**src/rtl/pll_lock_seq_pkg.sv**
```systemverilog
// Shared types and helpers for the PLL lock sequencer.
// State encoding matches the debug value reported on state_o.
package pll_lock_seq_pkg;

    localparam int STATE_W = 3;

    typedef enum logic [STATE_W-1:0] {
        ST_IDLE      = 3'd0,
        ST_RST_PLL   = 3'd1,
        ST_WAIT_LOCK = 3'd2,
        ST_STABLE    = 3'd3,
        ST_RUN       = 3'd4,
        ST_FAIL      = 3'd5
    } pll_state_e;

    // Larger of two cycle parameters.
    function automatic int max_of(input int a, input int b);
        if (a > b) begin
            return a;
        end else begin
            return b;
        end
    endfunction

    // Bits needed for a counter that reaches max_cyc-1.
    function automatic int cnt_width(input int max_cyc);
        if (max_cyc < 2) begin
            return 1;
        end else begin
            return $clog2(max_cyc);
        end
    endfunction

endpackage

```
**src/rtl/pll_lock_sync.sv**
```systemverilog
// Two-flop synchronizer for asynchronous status inputs.
// Synchronous reset clears both stages to 0.
module pll_lock_sync #(
    parameter int WIDTH = 1
) (
    input  logic             clk,
    input  logic             rst,
    input  logic [WIDTH-1:0] d,
    output logic [WIDTH-1:0] q
);

    logic [WIDTH-1:0] meta_r;
    logic [WIDTH-1:0] sync_r;

    // Two-stage capture of the asynchronous input.
    always_ff @(posedge clk) begin
        if (rst) begin
            meta_r <= {WIDTH{1'b0}};
            sync_r <= {WIDTH{1'b0}};
        end else begin
            meta_r <= d;
            sync_r <= meta_r;
        end
    end

    assign q = sync_r;

endmodule

```
**src/rtl/pll_lock_sequencer.sv**
```systemverilog
// PLL reset / lock qualification sequencer.
// Drives the PLL reset, waits for a stable synchronized lock, then releases
// the datapath reset. Retries on lock timeout, re-sequences on loss of lock.
// Optional build macro PLL_LOCK_SEQ_LOL_FILTER_EN: require LOL_FILTER_CYC
// consecutive low lock cycles in RUN before declaring loss of lock.
module pll_lock_sequencer
    import pll_lock_seq_pkg::*;
#(
    parameter int RST_PULSE_CYC    = 16,
    parameter int LOCK_STABLE_CYC  = 1024,
    parameter int LOCK_TIMEOUT_CYC = 65536,
    parameter int MAX_RETRY        = 7,
    parameter int LOL_FILTER_CYC   = 4
) (
    input  logic               CLKI,
    input  logic               RST,
    input  logic               en,
    input  logic               clr_fail,
    input  logic               pll_lock,
    output logic               pll_rst,
    output logic               dp_rst,
    output logic               ready,
    output logic               fail,
    output logic               lol_sticky,
    output logic [2:0]         retry_cnt,
    output logic [STATE_W-1:0] state_o
);

    localparam int MAX_CYC = max_of(max_of(RST_PULSE_CYC, LOCK_STABLE_CYC),
                                    max_of(LOCK_TIMEOUT_CYC, LOL_FILTER_CYC));
    localparam int CNT_W   = cnt_width(MAX_CYC);

    localparam logic [CNT_W-1:0] CNT_ONE    = CNT_W'(1);
    localparam logic [CNT_W-1:0] RST_LAST   = CNT_W'(RST_PULSE_CYC - 1);
    localparam logic [CNT_W-1:0] STB_LAST   = CNT_W'(LOCK_STABLE_CYC - 1);
    localparam logic [CNT_W-1:0] TO_LAST    = CNT_W'(LOCK_TIMEOUT_CYC - 1);
    localparam logic [2:0]       MAX_RETRY_V = 3'(MAX_RETRY);
`ifdef PLL_LOCK_SEQ_LOL_FILTER_EN
    localparam logic [CNT_W-1:0] LOL_LAST   = CNT_W'(LOL_FILTER_CYC - 1);
`endif

    logic             lock_s;
    pll_state_e       state_r;
    pll_state_e       state_nxt_s;
    logic [CNT_W-1:0] cnt_r;
    logic [CNT_W-1:0] cnt_nxt_s;
    logic [2:0]       retry_r;
    logic [2:0]       retry_nxt_s;
    logic             lol_evt_s;
    logic             pll_rst_r;
    logic             dp_rst_r;
    logic             ready_r;
    logic             fail_r;
    logic             lol_r;
    logic             pll_rst_nxt_s;
    logic             dp_rst_nxt_s;
    logic             ready_nxt_s;
    logic             fail_nxt_s;
    logic             lol_nxt_s;

    pll_lock_sync #(.WIDTH(1)) u_lock_sync (
        .clk (CLKI),
        .rst (RST),
        .d   (pll_lock),
        .q   (lock_s)
    );

    // State, counter, retry and output registers.
    always_ff @(posedge CLKI) begin
        if (RST) begin
            state_r   <= ST_IDLE;
            cnt_r     <= {CNT_W{1'b0}};
            retry_r   <= 3'd0;
            pll_rst_r <= 1'b1;
            dp_rst_r  <= 1'b1;
            ready_r   <= 1'b0;
            fail_r    <= 1'b0;
            lol_r     <= 1'b0;
        end else begin
            state_r   <= state_nxt_s;
            cnt_r     <= cnt_nxt_s;
            retry_r   <= retry_nxt_s;
            pll_rst_r <= pll_rst_nxt_s;
            dp_rst_r  <= dp_rst_nxt_s;
            ready_r   <= ready_nxt_s;
            fail_r    <= fail_nxt_s;
            lol_r     <= lol_nxt_s;
        end
    end

    // Next state, retry count and phase counter; en=0 overrides everything.
    always_comb begin
        state_nxt_s = state_r;
        retry_nxt_s = retry_r;
        lol_evt_s   = 1'b0;
        if (!en) begin
            state_nxt_s = ST_IDLE;
        end else begin
            case (state_r)
                ST_IDLE: begin
                    state_nxt_s = ST_RST_PLL;
                    retry_nxt_s = 3'd0;
                end
                ST_RST_PLL: begin
                    if (cnt_r == RST_LAST) begin
                        state_nxt_s = ST_WAIT_LOCK;
                    end else begin
                        state_nxt_s = ST_RST_PLL;
                    end
                end
                ST_WAIT_LOCK: begin
                    // Lock wins over a coincident timeout.
                    if (lock_s) begin
                        state_nxt_s = ST_STABLE;
                    end else if (cnt_r == TO_LAST) begin
                        if (retry_r >= MAX_RETRY_V) begin
                            state_nxt_s = ST_FAIL;
                        end else begin
                            retry_nxt_s = retry_r + 3'd1;
                            state_nxt_s = ST_RST_PLL;
                        end
                    end else begin
                        state_nxt_s = ST_WAIT_LOCK;
                    end
                end
                ST_STABLE: begin
                    if (!lock_s) begin
                        state_nxt_s = ST_WAIT_LOCK;
                    end else if (cnt_r == STB_LAST) begin
                        state_nxt_s = ST_RUN;
                        retry_nxt_s = 3'd0;
                    end else begin
                        state_nxt_s = ST_STABLE;
                    end
                end
                ST_RUN: begin
`ifdef PLL_LOCK_SEQ_LOL_FILTER_EN
                    // cnt_r holds the length of the current lock dropout.
                    if (!lock_s && (cnt_r == LOL_LAST)) begin
`else
                    if (!lock_s) begin
`endif
                        lol_evt_s   = 1'b1;
                        state_nxt_s = ST_RST_PLL;
                    end else begin
                        state_nxt_s = ST_RUN;
                    end
                end
                ST_FAIL: begin
                    if (clr_fail) begin
                        state_nxt_s = ST_IDLE;
                    end else begin
                        state_nxt_s = ST_FAIL;
                    end
                end
                default: begin
                    state_nxt_s = ST_IDLE;
                end
            endcase
        end

        // Counter restarts on every state entry.
        cnt_nxt_s = {CNT_W{1'b0}};
        if (state_nxt_s == state_r) begin
            case (state_r)
                ST_RST_PLL, ST_WAIT_LOCK, ST_STABLE: begin
                    cnt_nxt_s = cnt_r + CNT_ONE;
                end
`ifdef PLL_LOCK_SEQ_LOL_FILTER_EN
                ST_RUN: begin
                    if (lock_s) begin
                        cnt_nxt_s = {CNT_W{1'b0}};
                    end else begin
                        cnt_nxt_s = cnt_r + CNT_ONE;
                    end
                end
`endif
                default: begin
                    cnt_nxt_s = {CNT_W{1'b0}};
                end
            endcase
        end else begin
            cnt_nxt_s = {CNT_W{1'b0}};
        end
    end

    // Output values for the state being entered, plus sticky status bits.
    always_comb begin
        pll_rst_nxt_s = 1'b1;
        dp_rst_nxt_s  = 1'b1;
        ready_nxt_s   = 1'b0;
        case (state_nxt_s)
            ST_WAIT_LOCK, ST_STABLE: begin
                pll_rst_nxt_s = 1'b0;
            end
            ST_RUN: begin
                pll_rst_nxt_s = 1'b0;
                dp_rst_nxt_s  = 1'b0;
                ready_nxt_s   = 1'b1;
            end
            default: begin
                pll_rst_nxt_s = 1'b1;
            end
        endcase

        if (state_nxt_s == ST_FAIL) begin
            fail_nxt_s = 1'b1;
        end else if (en && clr_fail) begin
            fail_nxt_s = 1'b0;
        end else begin
            fail_nxt_s = fail_r;
        end

        if (lol_evt_s) begin
            lol_nxt_s = 1'b1;
        end else if (en && clr_fail) begin
            lol_nxt_s = 1'b0;
        end else begin
            lol_nxt_s = lol_r;
        end
    end

    assign pll_rst    = pll_rst_r;
    assign dp_rst     = dp_rst_r;
    assign ready      = ready_r;
    assign fail       = fail_r;
    assign lol_sticky = lol_r;
    assign retry_cnt  = retry_r;
    assign state_o    = state_r;

endmodule

```
**config.mk**
```make
export PLATFORM = ihp-sg13g2
export DESIGN_NAME = pll_lock_sequencer
export DESIGN_NICKNAME = d
export VERILOG_FILES = /design/src/rtl/pll_lock_seq_pkg.sv /design/src/rtl/pll_lock_sync.sv /design/src/rtl/pll_lock_sequencer.sv
export SDC_FILE = /design/constraint.sdc
export NUM_CORES = 1
export LEC_CHECK = 0
export BUFFER_PORTS_ARGS = -buffer_cell sg13g2_buf_1
export CORE_UTILIZATION = 45
export DETAILED_ROUTE_END_ITERATION = 8
export GPL_TIMING_DRIVEN = 1
export SLEW_MARGIN = 20
export SYNTH_ARGS = -nofsm -noshare
export SYNTH_HDL_FRONTEND = slang
export SYNTH_SLANG_ARGS = --single-unit
```
**constraint.sdc**
```tcl
create_clock -name CLKI -period 3 [get_ports CLKI]
set_clock_uncertainty 0.05 [all_clocks]
set_input_delay 0 -clock CLKI [delete_from_list [all_inputs] [get_ports CLKI]]
set_output_delay 0 -clock CLKI [all_outputs]
set_load 0.05 [all_outputs]
```
==> flow_summary.yaml, run 1 <==
run_status:
  status: "finished clean"
floorplan:
  dieArea_um2: 13400
  pin_count: 16
  die_x_um: 116
  die_h_um: 116
  num_rows: 21
  core_area_um2: 6360
  taps: 0
  initial_core_util_pct: 46.3
synth:
  syn_area_um2: 2940
  yosysWarningCount: 1
  ys_seq_area_share_pct: 48.2
  ys_seq_elements: 29
  synth.distinct_cells: 33
  synth_cells: 175
  syn_area_per_cell_um2: 16.8
timing:
  period_minus_slack_ps: 1820
  period_share_pct: 60.7
  tns_ps: 0
  maxSlewHeadroom_pct: 90.7
  hold_viol_final: 0
  max_freq_ghz: 0.549
  slew_viol_final: 0
  worstMarginPinSlew_ps: 233
  rsz0062_at_grt: "false"
  setup_viol: 0
  drv_fanout: 0
worst_setup_path:
  cp-end-kind: "register"
  crit_fanout: 8
  start_kind: "register"
  cp.arrival_ps: 1870
  worstReg2RegEnd: "cnt_r[1]$_SDFF_PP0_"
  critical_path_required_ps: 3050
  rr_worst_depth: 9
  critPathKind: "register to register"
  crit-reg2reg-launch: "cnt_r[0]$_SDFF_PP0_"
  regToRegSetupSlack_ps: 1180
detailed_routing:
  wl_metal3_um: 1890
  viasPerCell: 5.87
  metal2_length_um: 2600
  drc: 0
  wl_metal4_um: 220
  detail_route.wl_per_cell_um: 20.5
  first_pass_iters: 4
  vias: 1357
  wirelength_um: 4740
  ant_nets: 0
  initialDrtViolationCount: 105
cells_and_area:
  multi_input_area_um2: 1380
  seq_area_um2: 1420
  fill_cells: 388
  largest_register: "cnt_r"
  drive_above_1_share_pct: 9.52
  layout_common_cells: "dfrbpq_1 (29), tiehi (29), buf_1 (21), nor2_1 (15)"
  fin_nets: 235
  syn_to_final_growth_pct: 13.7
  largest_reg_flops: 16
  n_antenna_cell: 0
clock_network:
  cts_tree: "built"
  cts_setup_buffers: 0
  cts_root_buf: "buf_4"
  cts_resized: 0
  htree_levels: 3
  clock_sinks: 29
  clkTransAtPathRegs_ps: 40
  cts_buffer_depth: 2
  numCtsBuffers: 9
  clkLatencyLatePin_ps: 220
place:
  portBuffers: 15
  dp_hpwl_um: 3600
  routabilityCongestion: 0.497
grt:
  grt_usage_pct: 5.46
  grt_pass1_wl_um: 8100
  overflow: 0
  grt_max_degree: 9
  grt_antenna_before_repair: 0
  grt_pass1_vias: 1365
power_and_ir_drop:
  max-vdd-ir-drop_mv: 1.99
  power_w: 0.000754
  power_density_nw_per_um2: 225
  power_leakage_nw: 196
worst_hold_path:
  hold_start: "clr_fail"
  hold_path.class: "input port to register"
  min_to: "fail$_SDFFE_PP0P_"
  min_path_cells: 4
run:
  drv_cap: 0
routing by layer:
layer	track usage (%)	part of all wire, %	vias up
Metal2	15.0	55	587
Metal3	7.52	40	52
Metal5	0	0.51	-
Metal4	0.386	4.6	4
Metal1	-	-	714
worst max-delay path by stage:
stage / start / to / slack [ps] / cells after the start
finish: cnt_r[0]$_SDFF_PP0_ / cnt_r[1]$_SDFF_PP0_ / 1180 / 9
floorplan: state_o[0]$_SDFF_PP0_ / cnt_r[14]$_SDFF_PP0_ / 1530 / 8
CTS: cnt_r[0]$_SDFF_PP0_ / cnt_r[2]$_SDFF_PP0_ / 1180 / 9
global placement: cnt_r[0]$_SDFF_PP0_ / cnt_r[3]$_SDFF_PP0_ / 1240 / 9
global route: cnt_r[0]$_SDFF_PP0_ / cnt_r[2]$_SDFF_PP0_ / 1020 / 9
detailed placement: cnt_r[0]$_SDFF_PP0_ / cnt_r[2]$_SDFF_PP0_ / 1190 / 9
cells by family (layout without fill, tap and decap cells):
logic type / Yosys count / in the layout / synth area share (%)
and+or+nand+nor: 96 / 96 / 31.2
DFF: 29 / 29 / 48.2
AOI/OAI and AO/OA: 24 / 24 / 8.13
xor gates and xnor gates: 14 / 14 / 6.90
buffers and inverters: 10 / 38 / 4.62
other: 1 / 29 / 0.246
muxes: 1 / 1 / 0.616
per-stage QoR:
step / instance area (um2) / setup slack, ps / util (%) / hold slack, ps / cells
2_1_floorplan: 3150 / 1530 / - / 40.1 / 203
3_3_place_gp: 3190 / 1240 / 50.1 / 103 / 218
3_5_place_dp: 3190 / 1190 / 50.1 / 104 / 218
4_1_cts: 3350 / 1180 / 52.6 / 9.99 / 231
5_1_grt: 3350 / 1020 / 52.6 / 27.7 / 231
6_report: 3350 / 1180 / 52.6 / 10.6 / 231
what timing repair did:
action / in CTS / in global routing
setup endpoints to repair: 0 / 0
hold buffers: 1 / 0
hold endpoints to repair: 1 / 0
power by group:
group	total, W	switching [W]	internal [W]
clock network	0.000207	0.0000948	0.000112
registers	0.000523	0.00000149	0.000521
logic	0.0000238	0.0000160	0.00000770
critical path: stages (launching register included):
cell	delay [ps]
dfrbpq_1	230
and4_1	190
buf_1	160
and3_1	160
a221oi_1	90
a221oi_1	180
nand3b_1	120
buf_1	210
buf_1	240
nor2_1	80
cell type report:
type                    count  area share, %
flip-flops and latches     29           42.4
multi-input cells         135           41.2
tie cells                  29           6.28
repair buffers             22           5.04
clock buffers               9           3.90
inverters                   4          0.650
clock inverters             3          0.488
synthesized netlist by cell type:
cell / n / area (um2)
and3_1: 5 / 63.5
a21oi_1: 9 / 81.6
nor2b_1: 6 / 54.4
buf_4: 2 / 29.0
buf_8: 1 / 23.6
tiehi: 1 / 7.26
nor2_2: 10 / 109
buf_2: 1 / 9.07
nor2_1: 15 / 109
a221oi_1: 2 / 29.0
or4_1: 1 / 14.5
nand2b_1: 6 / 54.4
buf_16: 1 / 45.4
a22oi_1: 1 / 10.8
buf_1: 1 / 7.26
nand3b_1: 2 / 25.4
nand3_1: 13 / 118
nand2_1: 13 / 94.3
a21oi_2: 1 / 14.5
nor4_1: 3 / 32.7
nor3_1: 5 / 45.4
nor4_2: 1 / 21.8
xnor2_1: 5 / 72.6
a21o_1: 1 / 12.7
dfrbpq_1: 29 / 1420
and2_1: 7 / 63.5
xor2_1: 9 / 131
and3_2: 1 / 12.7
and4_1: 4 / 58.1
nand4_1: 4 / 43.5
mux2_1: 1 / 18.1
o21ai_1: 10 / 90.7
inv_1: 4 / 21.8
(Power assumes the default switching activity.)
==> run 2, diff against run 1 <==
clock period = 1.7 ns   (was 3 ns; I/O delays follow)
==> flow_summary.yaml, run 2 (synthesis gave the netlist of run 1 again) <==
run_status:
  status: "finished clean"
power_and_ir_drop:
  max-vdd-ir-drop_mv: 2.56
  power_w: 0.00133
  power_density_nw_per_um2: 395
  power_leakage_nw: 200
detailed_routing:
  viasPerCell: 5.75
  initialDrtViolationCount: 146
  first_pass_iters: 4
  detail_route.wl_per_cell_um: 20.4
  drc: 0
  vias: 1333
  ant_nets: 0
  wirelength_um: 4740
floorplan:
  die_h_um: 116
  initial_core_util_pct: 46.3
  pin_count: 16
  taps: 0
  die_x_um: 116
  num_rows: 21
  core_area_um2: 6360
  dieArea_um2: 13400
timing:
  max_freq_ghz: 0.650
  slew_viol_final: 0
  setup_ws_ps: 161
  rsz0062_at_grt: "false"
  period_minus_slack_ps: 1540
  period_share_pct: 90.5
  worstMarginPinSlew_ps: 225
  maxSlewHeadroom_pct: 91.0
  setup_viol: 0
  drv_fanout: 0
  hold_viol_final: 0
  tns_ps: 0
  fin_hold_ws_ps: 21.8
worst_setup_path:
  critical_path_required_ps: 1750
  crit_fanout: 7
  slowest_delay_ps: 260
  critPathKind: "register to register"
  cp.arrival_ps: 1580
  start_kind: "register"
  regToRegSetupSlack_ps: 160
  slowest_stage: "and4_1"
  crit_chain: "and4_1, buf_1, nand3_1, nor3_1, o21ai_1, nand3b_1, buf_1, nor3_1"
  cp-end-kind: "register"
clock_network:
  cts_buffer_depth: 2
  numCtsBuffers: 9
  clock_sinks: 29
  holdBufCountCts: 1
  cts_tree: "built"
  cts_setup_buffers: 0
  cts_root_buf: "buf_4"
  clkTransAtPathRegs_ps: 40
  htree_levels: 3
  cts_resized: 0
  clkLatencyLatePin_ps: 220
cells_and_area:
  drive_above_1_share_pct: 9.48
  largest_reg_flops: 16
  n_antenna_cell: 0
  fin_nets: 236
  syn_to_final_growth_pct: 14.0
  final_area_um2: 3360
  multi_input_area_um2: 1380
  largest_register: "cnt_r"
  fill_cells: 368
  layout_common_cells: "dfrbpq_1 (29), tiehi (29), buf_1 (22), nor2_1 (15)"
  seq_area_um2: 1420
place:
  portBuffers: 15
  routabilityCongestion: 0.481
  dp_hpwl_um: 3660
  place_area_um2: 3190
  place_ws_ps: 168
grt:
  grt_antenna_before_repair: 0
  overflow: 0
  grt_max_degree: 9
  grt_pass1_wl_um: 7910
  grt_usage_pct: 5.27
  grt_pass1_vias: 1333
run:
  drv_cap: 0
worst_hold_path:
  hold_path.class: "input port to register"
## run 2: cell count changes in the layout (fill, tap and decap cells not counted), sizes merged
cell | previous run | this run
buf | 30 | 31
## run 2: layer usage
metal / wire length [um] / GRT usage [%] / up-vias
Metal1: - / - / 714
Metal2: 2510 / 14.4 / 563
Metal3: 1910 / 7.47 / 56
Metal4: 322 / 0.211 / 0
Metal5: 0 / 0 / -
## run 2: worst max-delay path, delay by kind of cell (launching register included)
kind                   cells  cell delay [ps]
AOI/OAI and AO/OA          1               90
buffers and inverters      2              300
DFF                        1              240
and+or+nand+nor            5              730
## run 2: path summary, 6_finish.rpt
check / from / end / depth (start not counted)
worst min register to register: u_lock_sync.meta_r$_SDFF_PP0_ / u_lock_sync.q$_SDFF_PP0_ / 1
worst max register to register: cnt_r[0]$_SDFF_PP0_ / cnt_r[10]$_SDFF_PP0_ / 8
worst max-delay path: cnt_r[0]$_SDFF_PP0_ / cnt_r[10]$_SDFF_PP0_ / 8
worst min-delay path: clr_fail / fail$_SDFFE_PP0P_ / 4
## run 2: cell type report
| type | instances | share of cell area, % |
|---|---|---|
| flip-flops and latches | 29 | 42.3 |
| inverters | 4 | 0.649 |
| tie cells | 29 | 6.27 |
| clock inverters | 3 | 0.486 |
| multi-input cells | 135 | 41.1 |
| clock buffers | 9 | 3.89 |
| repair buffers | 23 | 5.24 |
## run 2: metrics by stage
step / instances / util, %
after CTS: 232 / 52.8
after detailed placement: 219 / 50.2
after floorplan: 203 / -
after global placement: 219 / 50.2
after global routing: 232 / 52.8
final: 232 / 52.8
## run 2: where the power goes
part	total [W]	internal [W]	switching (W)
Sequential	0.000923	0.000920	0.00000377
Combinational	0.0000421	0.0000138	0.0000283
Clock	0.000362	0.000198	0.000163
Total	0.00133	0.00113	0.000195
==> run 3, diff against run 2 <==
HOLD_SLACK_MARGIN = 0.1   (was not set)
SKIP_LAST_GASP = 1   (was not set)
==> flow_summary.yaml, run 3 (synthesis gave the netlist of run 1 again) <==
worst_setup_path:
  critPathKind: "register to register"
  critPathBufInv: 2
  start_kind: "register"
  crit-reg2reg-launch: "cnt_r[0]$_SDFF_PP0_"
  critical_path.top_delay_family: "simple AND/OR/NAND/NOR gates"
  cp-end-kind: "register"
  regToRegSetupSlack_ps: 160
  slowest_delay_ps: 260
  crit_chain: "and4_1, buf_1, nand3_1, nor3_1, o21ai_1, nand3b_1, buf_1, nor3_1"
  worstReg2RegEnd: "cnt_r[10]$_SDFF_PP0_"
  cp.arrival_ps: 1590
  crit_fanout: 7
  slowest_stage: "and4_1"
  rr_worst_depth: 8
  critical_path_required_ps: 1750
timing:
  fin_hold_ws_ps: 240
  period_minus_slack_ps: 1540
  tns_ps: 0
  worstMarginPinSlew_ps: 225
  hold_viol_final: 0
  drv_fanout: 0
  rsz0062_at_grt: "false"
  period_share_pct: 90.6
  maxSlewHeadroom_pct: 91.0
  setup_viol: 0
  slew_viol_final: 0
  max_freq_ghz: 0.649
clock_network:
  htree_levels: 3
  clkTransAtPathRegs_ps: 40
  cts_root_buf: "buf_4"
  numCtsBuffers: 9
  cts_tree: "built"
  cts_resized: 0
  clock_sinks: 29
  clkLatencyLatePin_ps: 220
  cts_buffer_depth: 2
floorplan:
  num_rows: 21
  dieArea_um2: 13400
  pin_count: 16
  initial_core_util_pct: 46.3
  die_h_um: 116
  die_x_um: 116
  core_area_um2: 6360
  taps: 0
power_and_ir_drop:
  power_leakage_nw: 196
  p_seq_share_pct: 69.3
  power.share.clock_pct: 27.2
  max-vdd-ir-drop_mv: 2.61
  power_w: 0.00133
  power_density_nw_per_um2: 388
  p_sw_w: 0.000196
  sw_frac_of_total_pct: 14.7
  comb_power_share_pct: 3.6
  p_int_w: 0.00114
run:
  drv_cap: 0
worst_hold_path:
  min_to: "u_lock_sync.q$_SDFF_PP0_"
  hold_start: "u_lock_sync.meta_r$_SDFF_PP0_"
  hold_path.class: "register to register"
  min_path_cells: 1
grt:
  grt_usage_pct: 5.35
  grt_pass1_wl_um: 8060
  overflow: 0
  grt_max_degree: 9
  grt_antenna_before_repair: 0
  grt_pass1_vias: 1365
detailed_routing:
  first_pass_iters: 4
  wirelength_um: 4800
  detail_route.wl_per_cell_um: 20.2
  viasPerCell: 5.70
  ant_nets: 0
  drc: 0
  initialDrtViolationCount: 146
  vias: 1350
cells_and_area:
  postLayoutCoreUtil_pct: 54.0
  drive_above_1_share_pct: 9.28
  fin_nets: 241
  seq_area_um2: 1420
  largest_register: "cnt_r"
  n_antenna_cell: 0
  layout_common_cells: "dfrbpq_1 (29), tiehi (29), buf_1 (22), nor2_1 (15)"
  fill_cells: 365
  final_area_um2: 3440
  largest_reg_flops: 16
  syn_to_final_growth_pct: 16.8
  multi_input_area_um2: 1380
place:
  place_area_um2: 3190
  routabilityCongestion: 0.481
  dp_hpwl_um: 3660
  portBuffers: 15
run_status:
  status: "finished clean"
## run 3: changes by cell type in the layout (fill, tap and decap cells not counted)
| cell | delta |
|---|---|
| dlygate4sd3_1 | +5 |
## run 3: timing repair
| item | in CTS | in global routing |
|---|---|---|
| endpoints found under the setup margin | 0 | 0 |
| hold buffers | 6 | 0 |
| setup buffers | 0 | 0 |
| hold endpoints to repair | 8 | 0 |
## run 3: worst max-delay path by stage
stage	from	cells after the start	to	slack (ps)
after floorplan	state_o[0]$_SDFF_PP0_	8	cnt_r[14]$_SDFF_PP0_	230
final	cnt_r[0]$_SDFF_PP0_	8	cnt_r[10]$_SDFF_PP0_	160
after CTS	cnt_r[0]$_SDFF_PP0_	8	cnt_r[10]$_SDFF_PP0_	160
after global routing	cnt_r[0]$_SDFF_PP0_	8	cnt_r[10]$_SDFF_PP0_	30
after detailed placement	cnt_r[0]$_SDFF_PP0_	8	cnt_r[10]$_SDFF_PP0_	170
after global placement	cnt_r[10]$_SDFF_PP0_	7	cnt_r[10]$_SDFF_PP0_	210
## run 3: area by class of cell
| class | count | share of cell area [%] |
|---|---|---|
| Clock buffer | 9 | 3.80 |
| Inverter | 4 | 0.633 |
| Tie cell | 29 | 6.12 |
| Multi-Input combinational cell | 135 | 40.2 |
| Timing Repair Buffer | 28 | 7.49 |
| Sequential cell | 29 | 41.3 |
| Clock inverter | 3 | 0.475 |
## run 3: power by group through the flow
stage          registers, W  clock network (W)  logic [W]
2_1_floorplan      0.000933                  0  0.0000335
4_1_cts            0.000923           0.000375  0.0000463
5_1_grt            0.000923           0.000412  0.0000531
3_3_place_gp       0.000933                  0  0.0000388
6_report           0.000923           0.000362  0.0000476
3_5_place_dp       0.000933                  0  0.0000392
## run 3: routing by layer
layer / GRT usage [%] / up-vias / wire length (um)
Metal1: - / 723 / -
Metal2: 14.6 / 578 / 2570
Metal3: 7.52 / 49 / 1930
Metal4: 0.211 / 0 / 291
Metal5: 0 / - / 0
## run 3: through the flow
step                setup WS, ps  instances
floorplan                    230        203
global placement             212        219
detailed placement           168        219
CTS                          157        237
global route                32.2        237
finish                       159        237
